**src/rtl/alu_seq_pkg.sv**
```systemverilog
// Shared types and defaults for the handshaked sequential ALU (alu_seq).
package alu_seq_pkg;

  localparam int DATA_W_DEF = 16;

  typedef enum logic [2:0] {
    OP_ADD  = 3'd0,
    OP_SUB  = 3'd1,
    OP_MUL  = 3'd2,
    OP_AND  = 3'd3,
    OP_OR   = 3'd4,
    OP_XOR  = 3'd5,
    OP_SLT  = 3'd6,
    OP_PASS = 3'd7
  } op_e;

  typedef enum logic [1:0] {
    IDLE = 2'd0,
    BUSY = 2'd1,
    DONE = 2'd2
  } state_e;

endpackage

```
**src/rtl/alu_seq_mul.sv**
```systemverilog
// Iterative signed shift-add multiplier: one partial product per cycle,
// product ready DATA_W cycles after start; done stays high until the next start.
module alu_seq_mul
  import alu_seq_pkg::*;
#(
  parameter int DATA_W = DATA_W_DEF,
  parameter int RES_W  = 2 * DATA_W,
  parameter int CNT_W  = $clog2(DATA_W + 1)
) (
  input  logic              clk,
  input  logic              rst_n,
  input  logic              start,
  input  logic [DATA_W-1:0] a,
  input  logic [DATA_W-1:0] b,
  output logic              done,
  output logic [RES_W-1:0]  p
);

  logic [RES_W-1:0]  r_mcand;
  logic [RES_W-1:0]  r_acc;
  logic [RES_W-1:0]  w_acc_next;
  logic [DATA_W-1:0] r_mplier;
  logic [CNT_W-1:0]  r_cnt;
  logic              r_done;

  // The final partial product carries b's sign weight, so it is subtracted.
  always_comb begin
    w_acc_next = r_acc;
    if (r_mplier[0]) begin
      w_acc_next = (r_cnt == CNT_W'(1)) ? (r_acc - r_mcand) : (r_acc + r_mcand);
    end
  end

  always_ff @(posedge clk or negedge rst_n) begin
    if (!rst_n) begin
      r_mcand  <= '0;
      r_acc    <= '0;
      r_mplier <= '0;
      r_cnt    <= '0;
      r_done   <= 1'b0;
    end else if (start) begin
      r_mcand  <= {{(RES_W-DATA_W){a[DATA_W-1]}}, a};
      r_acc    <= '0;
      r_mplier <= b;
      r_cnt    <= CNT_W'(DATA_W);
      r_done   <= 1'b0;
    end else if (r_cnt != '0) begin
      r_acc    <= w_acc_next;
      r_mcand  <= r_mcand << 1;
      r_mplier <= r_mplier >> 1;
      r_cnt    <= r_cnt - CNT_W'(1);
      r_done   <= (r_cnt == CNT_W'(1));
    end
  end

  assign done = r_done;
  assign p    = r_acc;

endmodule

```
**src/rtl/alu_seq.sv**
```systemverilog
// Handshaked signed ALU: single-cycle ops plus an iterative multiply, result held until taken.
// Define ALU_SEQ_SAT_EN to saturate ADD/SUB to DATA_W and expose the sticky ovf flag.
module alu_seq
  import alu_seq_pkg::*;
#(
  parameter  int DATA_W = DATA_W_DEF,
  localparam int RES_W  = 2 * DATA_W,
  localparam int CNT_W  = $clog2(DATA_W + 1)
) (
  input  logic              clk,
  input  logic              rst_n,
  input  logic              in_valid,
  output logic              in_ready,
  input  op_e               op,
  input  logic [DATA_W-1:0] a,
  input  logic [DATA_W-1:0] b,
  output logic              out_valid,
  input  logic              out_ready,
  output logic [RES_W-1:0]  r,
  output logic              busy
`ifdef ALU_SEQ_SAT_EN
  ,
  output logic              ovf
`endif
);

  localparam int EXT_W = RES_W - DATA_W;

  state_e           r_state, w_state_next;
  logic [CNT_W-1:0] r_cnt, w_cnt_next;
  logic [RES_W-1:0] r_res, w_res_next;
  logic             r_out_valid, w_valid_next;
  logic             w_accept, w_start, w_mul_done;
  logic [RES_W-1:0] w_mul_p;
  logic [RES_W-1:0] w_single;
  logic [DATA_W:0]  w_sum, w_diff;
  logic [DATA_W-1:0] w_bits;

  assign w_sum  = {a[DATA_W-1], a} + {b[DATA_W-1], b};
  assign w_diff = {a[DATA_W-1], a} - {b[DATA_W-1], b};

`ifdef ALU_SEQ_SAT_EN
  logic              r_ovf, w_ovf_next, w_sat;
  logic [DATA_W-1:0] w_sum_sat, w_diff_sat;

  // Overflow of the DATA_W range shows as the two top bits of the wide result disagreeing.
  function automatic logic [DATA_W-1:0] sat_w(input logic [DATA_W:0] v);
    if (v[DATA_W] != v[DATA_W-1]) begin
      return v[DATA_W] ? {1'b1, {(DATA_W-1){1'b0}}} : {1'b0, {(DATA_W-1){1'b1}}};
    end
    return v[DATA_W-1:0];
  endfunction

  assign w_sum_sat  = sat_w(w_sum);
  assign w_diff_sat = sat_w(w_diff);
`endif

  always_comb begin
    w_single = '0;
    w_bits   = '0;
`ifdef ALU_SEQ_SAT_EN
    w_sat    = 1'b0;
`endif
    case (op)
`ifdef ALU_SEQ_SAT_EN
      OP_ADD: begin
        w_single = {{EXT_W{w_sum_sat[DATA_W-1]}}, w_sum_sat};
        w_sat    = (w_sum[DATA_W] != w_sum[DATA_W-1]);
      end
      OP_SUB: begin
        w_single = {{EXT_W{w_diff_sat[DATA_W-1]}}, w_diff_sat};
        w_sat    = (w_diff[DATA_W] != w_diff[DATA_W-1]);
      end
`else
      OP_ADD:  w_single = {{(EXT_W-1){w_sum[DATA_W]}}, w_sum};
      OP_SUB:  w_single = {{(EXT_W-1){w_diff[DATA_W]}}, w_diff};
`endif
      OP_AND: begin
        w_bits   = a & b;
        w_single = {{EXT_W{w_bits[DATA_W-1]}}, w_bits};
      end
      OP_OR: begin
        w_bits   = a | b;
        w_single = {{EXT_W{w_bits[DATA_W-1]}}, w_bits};
      end
      OP_XOR: begin
        w_bits   = a ^ b;
        w_single = {{EXT_W{w_bits[DATA_W-1]}}, w_bits};
      end
      OP_SLT:  w_single = {{(RES_W-1){1'b0}}, ($signed(a) < $signed(b))};
      OP_PASS: w_single = {{EXT_W{a[DATA_W-1]}}, a};
      default: w_single = '0;
    endcase
  end

  assign in_ready = (r_state == IDLE) || ((r_state == DONE) && out_ready);
  assign w_accept = in_valid && in_ready;

  always_comb begin
    w_state_next = r_state;
    w_cnt_next   = r_cnt;
    w_res_next   = r_res;
    w_valid_next = r_out_valid;
    w_start      = 1'b0;
`ifdef ALU_SEQ_SAT_EN
    w_ovf_next   = r_ovf;
`endif
    case (r_state)
      BUSY: begin
        if (r_cnt != '0) begin
          w_cnt_next = r_cnt - CNT_W'(1);
        end else if (w_mul_done) begin
          w_state_next = DONE;
          w_res_next   = w_mul_p;
          w_valid_next = 1'b1;
        end
      end
      IDLE, DONE: begin
        if ((r_state == DONE) && out_ready) begin
          w_state_next = IDLE;
          w_valid_next = 1'b0;
        end
        // A DONE-state accept overrides the drain above, so results stream without a bubble.
        if (w_accept) begin
          if (op == OP_MUL) begin
            w_state_next = BUSY;
            w_cnt_next   = CNT_W'(DATA_W);
            w_start      = 1'b1;
            w_valid_next = 1'b0;
          end else begin
            w_state_next = DONE;
            w_res_next   = w_single;
            w_valid_next = 1'b1;
`ifdef ALU_SEQ_SAT_EN
            w_ovf_next   = r_ovf | w_sat;
`endif
          end
        end
      end
      default: w_state_next = IDLE;
    endcase
  end

  always_ff @(posedge clk or negedge rst_n) begin
    if (!rst_n) begin
      r_state     <= IDLE;
      r_cnt       <= '0;
      r_res       <= '0;
      r_out_valid <= 1'b0;
`ifdef ALU_SEQ_SAT_EN
      r_ovf       <= 1'b0;
`endif
    end else begin
      r_state     <= w_state_next;
      r_cnt       <= w_cnt_next;
      r_res       <= w_res_next;
      r_out_valid <= w_valid_next;
`ifdef ALU_SEQ_SAT_EN
      r_ovf       <= w_ovf_next;
`endif
    end
  end

  alu_seq_mul #(
    .DATA_W (DATA_W),
    .RES_W  (RES_W),
    .CNT_W  (CNT_W)
  ) u_mul (
    .clk   (clk),
    .rst_n (rst_n),
    .start (w_start),
    .a     (a),
    .b     (b),
    .done  (w_mul_done),
    .p     (w_mul_p)
  );

  assign out_valid = r_out_valid;
  assign r         = r_res;
  assign busy      = (r_state == BUSY);
`ifdef ALU_SEQ_SAT_EN
  assign ovf       = r_ovf;
`endif

endmodule
```
**config.mk**
```make
export PLATFORM = ihp-sg13g2
export DESIGN_NAME = alu_seq
export DESIGN_NICKNAME = d
export VERILOG_FILES = /design/src/rtl/alu_seq_pkg.sv /design/src/rtl/alu_seq_mul.sv /design/src/rtl/alu_seq.sv
export SDC_FILE = /design/constraint.sdc
export NUM_CORES = 1
export LEC_CHECK = 0
export BUFFER_PORTS_ARGS = -buffer_cell sg13g2_buf_2
export CELL_PAD_IN_SITES_DETAIL_PLACEMENT = 1
export CELL_PAD_IN_SITES_GLOBAL_PLACEMENT = 2
export CORE_MARGIN = 24
export CORE_UTILIZATION = 42
export CTS_CLUSTER_DIAMETER = 120
export DETAILED_ROUTE_END_ITERATION = 16
export GPL_TIMING_DRIVEN = 0
export PLACE_DENSITY = 0.95
export SYNTH_ARGS = -nofsm -noshare
export SYNTH_HDL_FRONTEND = slang
export SYNTH_SLANG_ARGS = --single-unit
```
**constraint.sdc**
```tcl
create_clock -name clk -period 6.4 [get_ports clk]
set_clock_uncertainty 0.1 [all_clocks]
set_input_delay 0.64 -clock clk [delete_from_list [all_inputs] [get_ports clk]]
set_output_delay 0.64 -clock clk [all_outputs]
set_load 0.01 [all_outputs]
```
Word-level counts from Yosys, hierarchy flattened

Index checks and enable logic that the tools add are counted.

Equal/unequal tests: 17
Reductions and logical operators: 16
Add/sub/neg operators: 6
Multiplexer cells: 37
Magnitude comparators: 1
Bitwise operators: 3

Operators by type and width:

| kind                | count |
|---|---|
| $mux 32             | 10 |
| $pmux 32 s7         | 1 |
| $pmux 32 s2         | 1 |
| $add 32x32->32      | 1 |
| $mux 16             | 2 |
| $sub 32x32->32      | 1 |
| $mux 5              | 5 |
| $add 16x16->17      | 1 |
| $sub 16x16->17      | 1 |
| $and 16x16->16      | 1 |
| $lt 16x16->1        | 1 |
| $or 16x16->16       | 1 |
| $xor 16x16->16      | 1 |
| $eq 3x3->1 const B  | 4 |
| $mux 1              | 10 |
| $mux 2              | 5 |
| $pmux 5 s2          | 1 |
| $reduce_bool 5->1   | 2 |
| $sub 5x1->5 const B | 2 |
| $ne 2x2->1 const B  | 4 |
| $reduce_and 4->1    | 2 |
| $eq 3x2->1 const B  | 2 |
| $reduce_bool 2->1   | 3 |
| $eq 5x1->1 const B  | 1 |
| other kinds (15)    | 17 |

Output and inout bits: 35
Logic and storage cells: 89
Bits in registers: 126
Input bits: 39

Longest topological paths before layout

Gate-level depths: netlist of run 1.

Depth in word-level cells: 8
Mapped depth: 20
Mapped depth without buffers: 15

By module

A second synthesis of run 1 with hierarchy kept.

Cells, all modules: 1,655
Area, all modules: 21,023.6 µm²

By module, submodules not included:

| module      | area each (µm²) | cells each | sequential area each (µm²) | times used |
|---|---|---|---|---|
| alu_seq_mul | 13,169.9        | 1,001      | 4,213.0                    | 1 |
| alu_seq     | 7,853.7         | 654        | 1,959.6                    | 1 |

Worst setup path after synthesis of run 1

OpenSTA, ideal clock, no wires.

Kind: in2reg
From: input b[0]
To: register r_res[21] (netlist: r[21])
Path slack: 3.409 ns
Data arrival time: 2.775 ns
Buffers on the path: 3
Cell stages on the path: 18
Library setup time: 0.116 ns
Required time: 6.184 ns
Cell sequence: buf_2 > nor2b_1 > nand2_1 > a22oi_1 > o21ai_1 > a221oi_1 > nor4_1 > nor4_1 > o21ai_1 > a221oi_1 > nor3_1 > a21oi_2 > a21oi_1 > or3_1 > nand3_1 > buf_2 > buf_2 > and2_1

Word-level cells in the longest chain between the ends: 5
Elaborated cells between the ends (all ways): 6
Those cells by class: add/sub: 2; mux: 4

Ends and longest elaborated chain:

| item                                                    | line                         | text |
|---|---|---|
| from (decl)                                             | alu_seq.sv:16                | `input logic [DATA_W-1:0] b,` |
| $sub 16x16->17 / $add 16x16->17 (equally long branches) | alu_seq.sv:40, alu_seq.sv:39 |  |
| $pmux 32 s7 *                                           | alu_seq.sv:64                | `case (op)` |
| $mux 32 *                                               | alu_seq.sv:125               | `if (op == OP_MUL) begin` |
| $mux 32 *                                               | alu_seq.sv:124               | `if (w_accept) begin` |
| $pmux 32 s2 *                                           | alu_seq.sv:108               | `case (r_state)` |
| to (signal assigned)                                    | alu_seq.sv:156               | `r_res <= w_res_next;` |
| to (decl)                                               | alu_seq.sv:31                | `logic [RES_W-1:0] r_res, w_res_next;` |

Every way passes the cells marked *; elsewhere a longest branch is shown, timed or not. The select of a mux whose other input is x is not followed.
A chain may end at the register's enable or synchronous reset.

Final worst setup path of run 1

From: register u_mul.r_cnt[3]
To: register u_mul.r_acc[31] (netlist: u_mul.p[31])

Word-level cells in the longest chain between the ends: 5
Elaborated cells between the ends (all ways): 8
Those cells by class: eq/ne: 1; mux: 4; reduce/logical: 3

Ends and longest elaborated chain:

| item                   | line              | text |
|---|---|---|
| from (decl)            | alu_seq_mul.sv:23 | `logic [CNT_W-1:0] r_cnt;` |
| from (signal assigned) | alu_seq_mul.sv:45 | `r_cnt <= CNT_W'(DATA_W);` |
| from (signal assigned) | alu_seq_mul.sv:51 | `r_cnt <= r_cnt - CNT_W'(1);` |
| $eq 5x1->1             | alu_seq_mul.sv:30 | `w_acc_next = (r_cnt == CNT_W'(1)) ? (r_acc - r_mcand) : (r_acc + r_mcand);` |
| $mux 32                | alu_seq_mul.sv:30 |  |
| $mux 32                | alu_seq_mul.sv:29 | `if (r_mplier[0]) begin` |
| $mux 32                | alu_seq_mul.sv:47 | `end else if (r_cnt != '0) begin` |
| $mux 32                | alu_seq_mul.sv:41 | `end else if (start) begin` |
| to (signal assigned)   | alu_seq_mul.sv:48 | `r_acc <= w_acc_next;` |
| to (decl)              | alu_seq_mul.sv:20 | `logic [RES_W-1:0] r_acc;` |

Parallel ways exist; a longest one is shown, timed or not. The select of a mux whose other input is x is not followed.

==> key figures, run 1 <==
Clock tree
  • Root buffer cell: buf_8
  • Clk slew on worst S/H paths: 0.02 ns
  • Htree depth: 5
  • Post-cts hold buffer count: 0
  • Deepest clock path buffer count: 3
  • CTS Sinks: 126
  • Clock Latency Late Sink: 0.37 ns
  • Post-CTS sizing: 0
  • CTS tree: done
  • # Post-CTS Setup Buffers: 0
  • Total CTS buffers: 49

STA
  • Final Hold Viols: 0
  • Final period utilization: 58.78%
  • Setup TNS: 0 ns
  • Max-fanout violation count: 1
  • Worst hold slack: 0.1823 ns
  • Peak Freq: 265.8 MHz
  • Tmin final: 3.762 ns
  • Final-report setup violation count: 0
  • Slew Limit Fails: 0
  • RSZ-0062 raised after global routing: false
  • Rel. slew slack: 82.60%
  • Slew @ Worst Pin: 0.4363 ns

Worst setup path
  • Worst path cell trace: nor2_1 > nand3_1 > buf_1 > buf_2 > buf_1 > buf_2 > buf_1 > o21ai_1 > xnor2_1 > a22oi_1 > o21ai_1 > a22oi_1 > a221oi_1 > nor3_2 > a21oi_1 > a21oi_1 > a221oi_1 > o21ai_1 > mux2_1 > mux2_1
  • Worst path required time: 6.55 ns
  • WP data arrival: 3.92 ns
  • Setup crit end kind: register
  • WS Path Type: reg2reg
  • Maximum fanout along the worst path: 8
  • Max stage delay cell, worst path: nor2_1
  • Crit-path max cell delay: 0.35 ns
  • Startpoint Class: register

Drt
  • Via count: 11680
  • Wire length on Metal4: 3075 microns
  • DR WL/cell: 32.93 microns
  • DRC: 0
  • Wire length on Metal3: 25260 microns
  • Starting DRT DRC Count: 772
  • Vias per inst: 6.781
  • DRT Metal2 WL: 28380 microns
  • Post-DRT Antenna Nets: 0
  • Final WL: 56740 microns
  • Initial DRT Pass Iterations: 7

Synth
  • Post-synthesis compound-gate area fraction: 22.72%
  • Most common cell in the netlist: o21ai_1
  • Simple-gate share of the synthesized area: 27.15%
  • Largest family of logic cells by synthesized area: simple AND/OR/NAND/NOR gates
  • Mapped Area: 19290 sq um
  • Yosys Warn Count: 1
  • Top_reg_cell synth: dfrbpq_1
  • Sequential element share of the synthesized area: 32.01%
  • Multiplexer share of the synthesized area: 2.728%
  • Top cells by count, synth: o21ai_1 (227), nand2_1 (156), nor2_1 (144), buf_1 (141), dfrbpq_1 (126)
  • Synth area leader: dfrbpq_1
  • XOR/XNOR Fraction of Synth Area: 7.075%
  • Mean Syn Cell Area: 12.70 sq um
  • Seq cells post-synth: 126
  • Cells after Synth: 1519
  • Post-synth cell types: 34
  • Synth top area cells: dfrbpq_1 (32%), o21ai_1 (11%), nand2_1 (5.9%)
  • Share of the synthesized area in the top cell type: 32.01%
  • Net count after synthesis: 1558

Placement
  • Port Buffers: 49
  • DP Cell Count: 1672
  • HPWL Detailed: 45100 microns
  • Placer Congestion: 0.5004

Cells and area
  • Synth-to-Final Area Change: 14.07%
  • Non-filler cells, final: 1723
  • Antenna diodes: 0
  • Share of cells above drive strength 1: 7.313%
  • Final-stage net count: 1762
  • Utilization after layout: 48.55%

Die
  • Core area: 45320 sq um
  • Die area: 68800 sq um
  • DIE HEIGHT: 262.3 microns
  • Num ports: 74
  • Placement Rows: 56
  • Tapcells: 0
  • Starting density of the core: 42.56%
  • Chip Width: 262.3 microns

GRT
  • First-pass GRT wire length: 86310 microns
  • Largest net degree at the start of global routing: 17
  • GR Overflow Total: 0
  • GRT Util Overall: 10.85%
  • Vias in the first global route: 11810
  • Initial antenna violation count: 0

Outcome
  • Failing checks: fanout limit
  • Status: finished with violations

Pwr
  • Leakage: 1393 nW
  • Power Density: 243.0 nW/um^2
  • Tot Pwr: 0.005346 W
  • Max VDD drop: 7.769 mV

Flow run
  • Maxcap violations: 0

Worst hold path
  • HP Class: reg2reg
## path summary, 6_finish.rpt
| kind | to | slack [ns] | cells past startpoint | start |
|---|---|---|---|---|
| worst min-delay path | r[9] | 0.18 | 2 | r[9] |
| worst min register to register | r[9] | 0.18 | 2 | r[9] |
| min in group asynchronous | u_mul.r_mcand[30] | 0.72 | 3 | rst_n |
| max in group asynchronous | u_mul.r_mplier[5] | 4.52 | 6 | rst_n |
| worst max register to register | u_mul.p[31] | 2.64 | 20 | u_mul.r_cnt[3] |
| worst max-delay path | u_mul.p[31] | 2.64 | 20 | u_mul.r_cnt[3] |
## power breakdown
| group | internal, W | total (W) | switching, W |
|---|---|---|---|
| registers | 0.00152 | 0.00166 | 0.000143 |
| logic | 0.00104 | 0.00262 | 0.00158 |
| clock network | 0.000741 | 0.00106 | 0.000321 |
| total | 0.00330 | 0.00535 | 0.00205 |
## cells by family (layout without fill, tap and decap cells)
family / count (synthesis) / count (layout)
compound gates: 442 / 442
xor+xnor: 94 / 94
buf+inv: 227 / 431
flops: 126 / 126
mux: 29 / 29
simple gates: 601 / 601
## layout make-up
cell class	instances	area, sq um
clock inverter	2	10.89
multi-input combinational	1166	11510
buffer	158	1228
sequential	126	6173
timing repair buffer	153	1199
inverter	69	375.6
fill	3342	23320
clock buffer	49	1504
## through the flow
stage | cell area, sq um | setup slack, ns
after global routing | 22000 | 2.369
after detailed placement | 20490 | 2.526
after global placement | 19730 | 2.788
after floorplan | 19290 | 3.409
after CTS | 22000 | 2.674
final | 22000 | 2.638
## worst max-delay path, delay by kind of cell, from the launching register on
kind / cells / cell delay (ns)
AO/OA/AOI/OAI: 9 / 1.45
buffers and inverters: 5 / 0.69
multiplexers: 2 / 0.34
AND/OR/NAND/NOR: 3 / 0.67
XOR/XNOR: 1 / 0.19
flip-flops: 1 / 0.20
## routing by layer
layer   GRT usage (%)  share of wire, %  vias to the layer above
Metal1              -                 -                     5734
Metal2          26.95                50                     5536
Metal3          17.05                45                      410
Metal4         0.4519               5.4                        4
Metal5              0             0.049                        -
## cell usage in the layout (no fill, tap or decap), drive strengths merged, types with 29 or more instances in the layout
master  count
a21oi     125
a221oi     45
and2       54
buf       360
dfrbpq    126
inv        71
mux2       29
nand2     156
nand3      46
nor2      144
nor3       44
o21ai     227
xnor2      70
## sequential cells by signal, summed over array words and instances, names as in the netlist
register and cells:
r_cnt 5, u_mul.r_mplier 16, r_state 2, u_mul.done 1, out_valid 1, u_mul.r_cnt 5
u_mul.p 32, u_mul.r_mcand 32, r 32
(Power assumes the default switching activity.)
==> run 2: changes to the inputs <==
--- a/config.mk
+++ b/config.mk
@@ -5,15 +5,16 @@
 export SDC_FILE = /design/constraint.sdc
 export NUM_CORES = 1
 export LEC_CHECK = 0
+export ABC_AREA = 1
 export BUFFER_PORTS_ARGS = -buffer_cell sg13g2_buf_2
 export CELL_PAD_IN_SITES_DETAIL_PLACEMENT = 1
 export CELL_PAD_IN_SITES_GLOBAL_PLACEMENT = 2
 export CORE_MARGIN = 24
-export CORE_UTILIZATION = 42
+export CORE_UTILIZATION = 38
 export CTS_CLUSTER_DIAMETER = 120
 export DETAILED_ROUTE_END_ITERATION = 16
 export GPL_TIMING_DRIVEN = 0
-export PLACE_DENSITY = 0.95
+export PLACE_DENSITY = 0.92
 export SYNTH_ARGS = -nofsm -noshare
 export SYNTH_HDL_FRONTEND = slang
 export SYNTH_SLANG_ARGS = --single-unit
==> constraint.sdc (replaced) <==
create_clock -name clk -period 3.65 [get_ports clk]
set_clock_uncertainty 0.1 [all_clocks]
set_input_delay 0.365 -clock clk [delete_from_list [all_inputs] [get_ports clk]]
set_output_delay 0.365 -clock clk [all_outputs]
set_load 0.01 [all_outputs]
==> run 2 against run 1 <==
Compared with the run above:
- the flow still finishes with violations (fanout limit)
- flip-flop and latch count is the same
- non-clock buffer count shrank 36
- register-to-register slack lost 2.6 ns
- combinational power grew 38%
- setup slack lost 2.6 ns
- clock power grew 75%
- clock-buffer cell count is the same
- critical endpoint unchanged
==> key figures, run 2 <==
Pwr
  • Max VDD drop: 8.609 mV (+11%)
  • Combinational share of power: 43.6% (-5.4 points)
  • Seq pwr share: 34.0% (+2.9 points)
  • Net Sw Frac: 35.15% (-3.2 points)
  • Clock share of power: 22.4% (+2.5 points)
  • Power Density: 431.5 nW/um^2 (+78%)
  • P_int: 0.005382 W (+63%)
  • Net Switching: 0.002918 W (+42%)
  • Leakage: 1293 nW (-7.2%)

Synth
  • Largest family of logic cells by synthesized area: simple AND/OR/NAND/NOR gates
  • Multiplexer share of the synthesized area: 0.1151% (-2.6 points)
  • Synth top area cells: dfrbpq_1 (39%), nand2_1 (9.9%), o21ai_1 (8.6%)
  • Cells after Synth: 1265 (-17%)
  • Post-synth cell types: 32 (-5.9%)
  • Post-synthesis compound-gate area fraction: 19.13% (-3.6 points)
  • Top_reg_cell synth: dfrbpq_1
  • Net count after synthesis: 1304 (-16%)
  • Mapped Area: 15760 sq um (-18%)
  • Sequential element share of the synthesized area: 39.17% (+7.2 points)
  • Mean Syn Cell Area: 12.46 sq um (-1.9%)
  • Synth area leader: dfrbpq_1
  • Seq cells post-synth: 126 (unchanged)
  • Most common cell in the netlist: nand2_1
  • XOR/XNOR Fraction of Synth Area: 3.776% (-3.3 points)
  • Share of the synthesized area in the top cell type: 39.17% (+7.2 points)
  • Yosys Warn Count: 1 (unchanged)
  • Top cells by count, synth: nand2_1 (216), inv_1 (203), o21ai_1 (150), dfrbpq_1 (126), nor2_1 (111)
  • Simple-gate share of the synthesized area: 27.78% (+0.63 points)

Cells and area
  • Share of cells above drive strength 1: 13.80% (+6.5 points)
  • # fillers: 3050 (-8.7%)
  • Antenna diodes: 0 (unchanged)
  • Final-stage net count: 1583 (-10%)
  • Commonest non-fill, non-tap cell in the layout: inv_1
  • Non-filler cells, final: 1544 (-10%)
  • Synth-to-Final Area Change: 22.04%
  • Multi-input gate area: 8130 sq um (-29%)
  • Post-route cell area: 19240 sq um (-13%)
  • Commonest non-fill, non-tap cells in the layout: inv_1 (205), buf_1 (194), nand2_1 (192), o21ai_1 (150), dfrbpq_1 (122)
  • Register area: 6180 sq um (+0.12%)

Placement
  • Port Buffers: 70 (+43%)
  • Pre-CTS WS: -0.2536 ns (-2.780 ns)
  • HPWL Detailed: 34340 microns (-24%)
  • Area of placed instances: 16880 sq um (-18%)
  • Placer Congestion: 0.4890 (-2.3%)
  • DP Cell Count: 1401 (-16%)

Die
  • Starting density of the core: 38.66% (-3.9 points)
  • Core area: 40770 sq um (-10%)
  • Placement Rows: 53 (-5.4%)
  • DIE HEIGHT: 251.7 microns (-4.1%)
  • Num ports: 74 (unchanged)
  • Chip Width: 251.7 microns (-4.1%)
  • Die area: 63330 sq um (-7.9%)
  • Tapcells: 0 (unchanged)

Worst setup path
  • Max stage delay cell, worst path: dfrbpq_1
  • Crit-path max cell delay: 0.22 ns (-0.13 ns)
  • Stages on worst setup path: 35 (+75%)
  • WP buf/inv: 2 (-3)
  • WS Path Type: reg2reg
  • CP delay by family, top: simple AND/OR/NAND/NOR gates
  • Register-to-Register Path Depth: 35 (+75%)
  • Worst path required time: 3.81 ns (-2.74 ns)
  • Maximum fanout along the worst path: 4 (-4)
  • Critical Path Most Common Cell: nand2_2
  • WP data arrival: 3.74 ns (-0.18 ns)
  • Setup crit end kind: register
  • Startpoint Class: register

Worst hold path
  • HP Class: in2reg
  • Worst hold path cell count: 3 (+1)

Clock tree
  • Htree depth: 5 (unchanged)
  • CTS Sinks: 126 (unchanged)
  • Post-cts hold buffer count: 0 (unchanged)
  • Deepest clock path buffer count: 3 (unchanged)
  • Total CTS buffers: 49 (unchanged)
  • CTS tree: done
  • Clock Latency Late Sink: 0.38 ns (about the same)
  • Clk slew on worst S/H paths: 0.02 ns (about the same)
  • Root buffer cell: buf_8

STA
  • RSZ-0062 raised after global routing: true
  • Setup ws final: 0.07223 ns (-2.566 ns)
  • Tmin final: 3.578 ns (-0.1843 ns)
  • Final-report setup violation count: 0 (unchanged)
  • Rel. slew slack: 80.91% (-1.7 points)
  • Peak Freq: 279.5 MHz (+5.2%)
  • Final period utilization: 98.02% (+39 points)
  • Final Hold Viols: 0 (unchanged)
  • Slew Limit Fails: 0 (unchanged)
  • Slew @ Worst Pin: 0.4785 ns (+0.04227 ns)
  • Worst hold slack: 0.1078 ns (-0.07450 ns)
  • Max-fanout violation count: 1 (unchanged)

GRT
  • First-pass GRT wire length: 66650 microns (-23%)
  • GRT Util Overall: 9.228% (-1.6 points)
  • Largest net degree at the start of global routing: 17 (unchanged)
  • Vias in the first global route: 9436 (-20%)
  • GR Overflow Total: 0 (unchanged)
  • Initial antenna violation count: 0 (unchanged)

Outcome
  • Failing checks: fanout limit
  • Status: finished with violations

Drt
  • Initial DRT Pass Iterations: 4 (-3)
  • DR WL/cell: 29.45 microns (-11%)
  • DRC: 0 (unchanged)
  • Starting DRT DRC Count: 528 (-32%)
  • Post-DRT Antenna Nets: 0 (unchanged)
  • DR top layer: Metal4
  • Wire length on Metal3: 19360 microns (-23%)
  • Via count: 9499 (-19%)
  • Vias per inst: 6.152 (-9.3%)
  • DRT Metal2 WL: 24390 microns (-14%)
  • Wire length on Metal4: 1724 microns (-44%)
  • Final WL: 45470 microns (-20%)

Flow run
  • Maxcap violations: 0 (unchanged)
## run 2: changes by cell type after synthesis, moves of 33 or more
cell and delta:
inv_1 +134, buf_1 -100, o21ai_1 -77, nand2_1 +60, and2_1 -53, a21oi_1 -43, xnor2_1 -35, a221oi_1 -34
nor2_1 -33
## run 2: cell families after synthesis
logic type	Yosys count
AOI/OAI and AO/OA	309
xor gates and xnor gates	41
buffers and inverters	257
DFF	126
muxes	1
and+or+nand+nor	531
## run 2: power by group through the flow
stage	Combinational [W]	Clock, W	Sequential [W]
6_report	0.00362	0.00186	0.00282
5_1_grt	0.00402	0.00196	0.00286
4_1_cts	0.00294	0.00187	0.00282
3_5_place_dp	0.00288	0	0.00283
3_3_place_gp	0.00272	0	0.00282
2_1_floorplan	0.00211	0	0.00279
## run 2: worst paths after layout
| path | start | end | slack (ns) |
|---|---|---|---|
| setup / recovery | u_mul.r_mcand[2] | u_mul.p[31] | 0.07 |
| hold reg to reg | r[6] | r[6] | 0.19 |
| hold / removal | b[14] | u_mul.r_mplier[14] | 0.11 |
| max in group asynchronous | rst_n | u_mul.p[1] | 2.28 |
| min in group asynchronous | rst_n | u_mul.p[13] | 0.31 |
| setup reg to reg | u_mul.r_mcand[2] | u_mul.p[31] | 0.07 |
## run 2: layout make-up
cell class / count / share of cell area (%)
clock buffers: 49 / 7.819
clock inverters: 2 / 0.05659
repair buffers: 228 / 9.498
multi-input cells: 882 / 42.27
inverters: 210 / 6.140
flip-flops and latches: 126 / 32.13
plain buffers: 47 / 2.094
## run 2: through the flow
stage | util, % | TNS [ns] | power (W)
5_1_grt | 47.18 | -1.047 | 0.008833
3_3_place_gp | 40.21 | 0 | 0.005542
6_report | 47.18 | 0 | 0.008301
4_1_cts | 45.17 | 0 | 0.007631
2_1_floorplan | - | 0 | 0.004900
3_5_place_dp | 41.39 | -2.128 | 0.005709
## run 2: metal layers
layer   global-route usage [%]  vias up
Metal4                 0.02082        0
Metal2                   23.33     4496
Metal1                       -     4791
Metal5                       0        -
Metal3                   14.48      212
## run 2: worst register-to-register path, delay by kind of cell (launching register included)
kind	cells	stage delay, ns
xor+xnor	1	0.10
buf+inv	2	0.18
flops	1	0.22
simple gates	32	2.87
## run 2: repair_timing
item	4_1_cts	5_1_grt
setup endpoints to repair	4	23
setup buffers	2	93
resized for setup	4	40
pin swaps	3	16
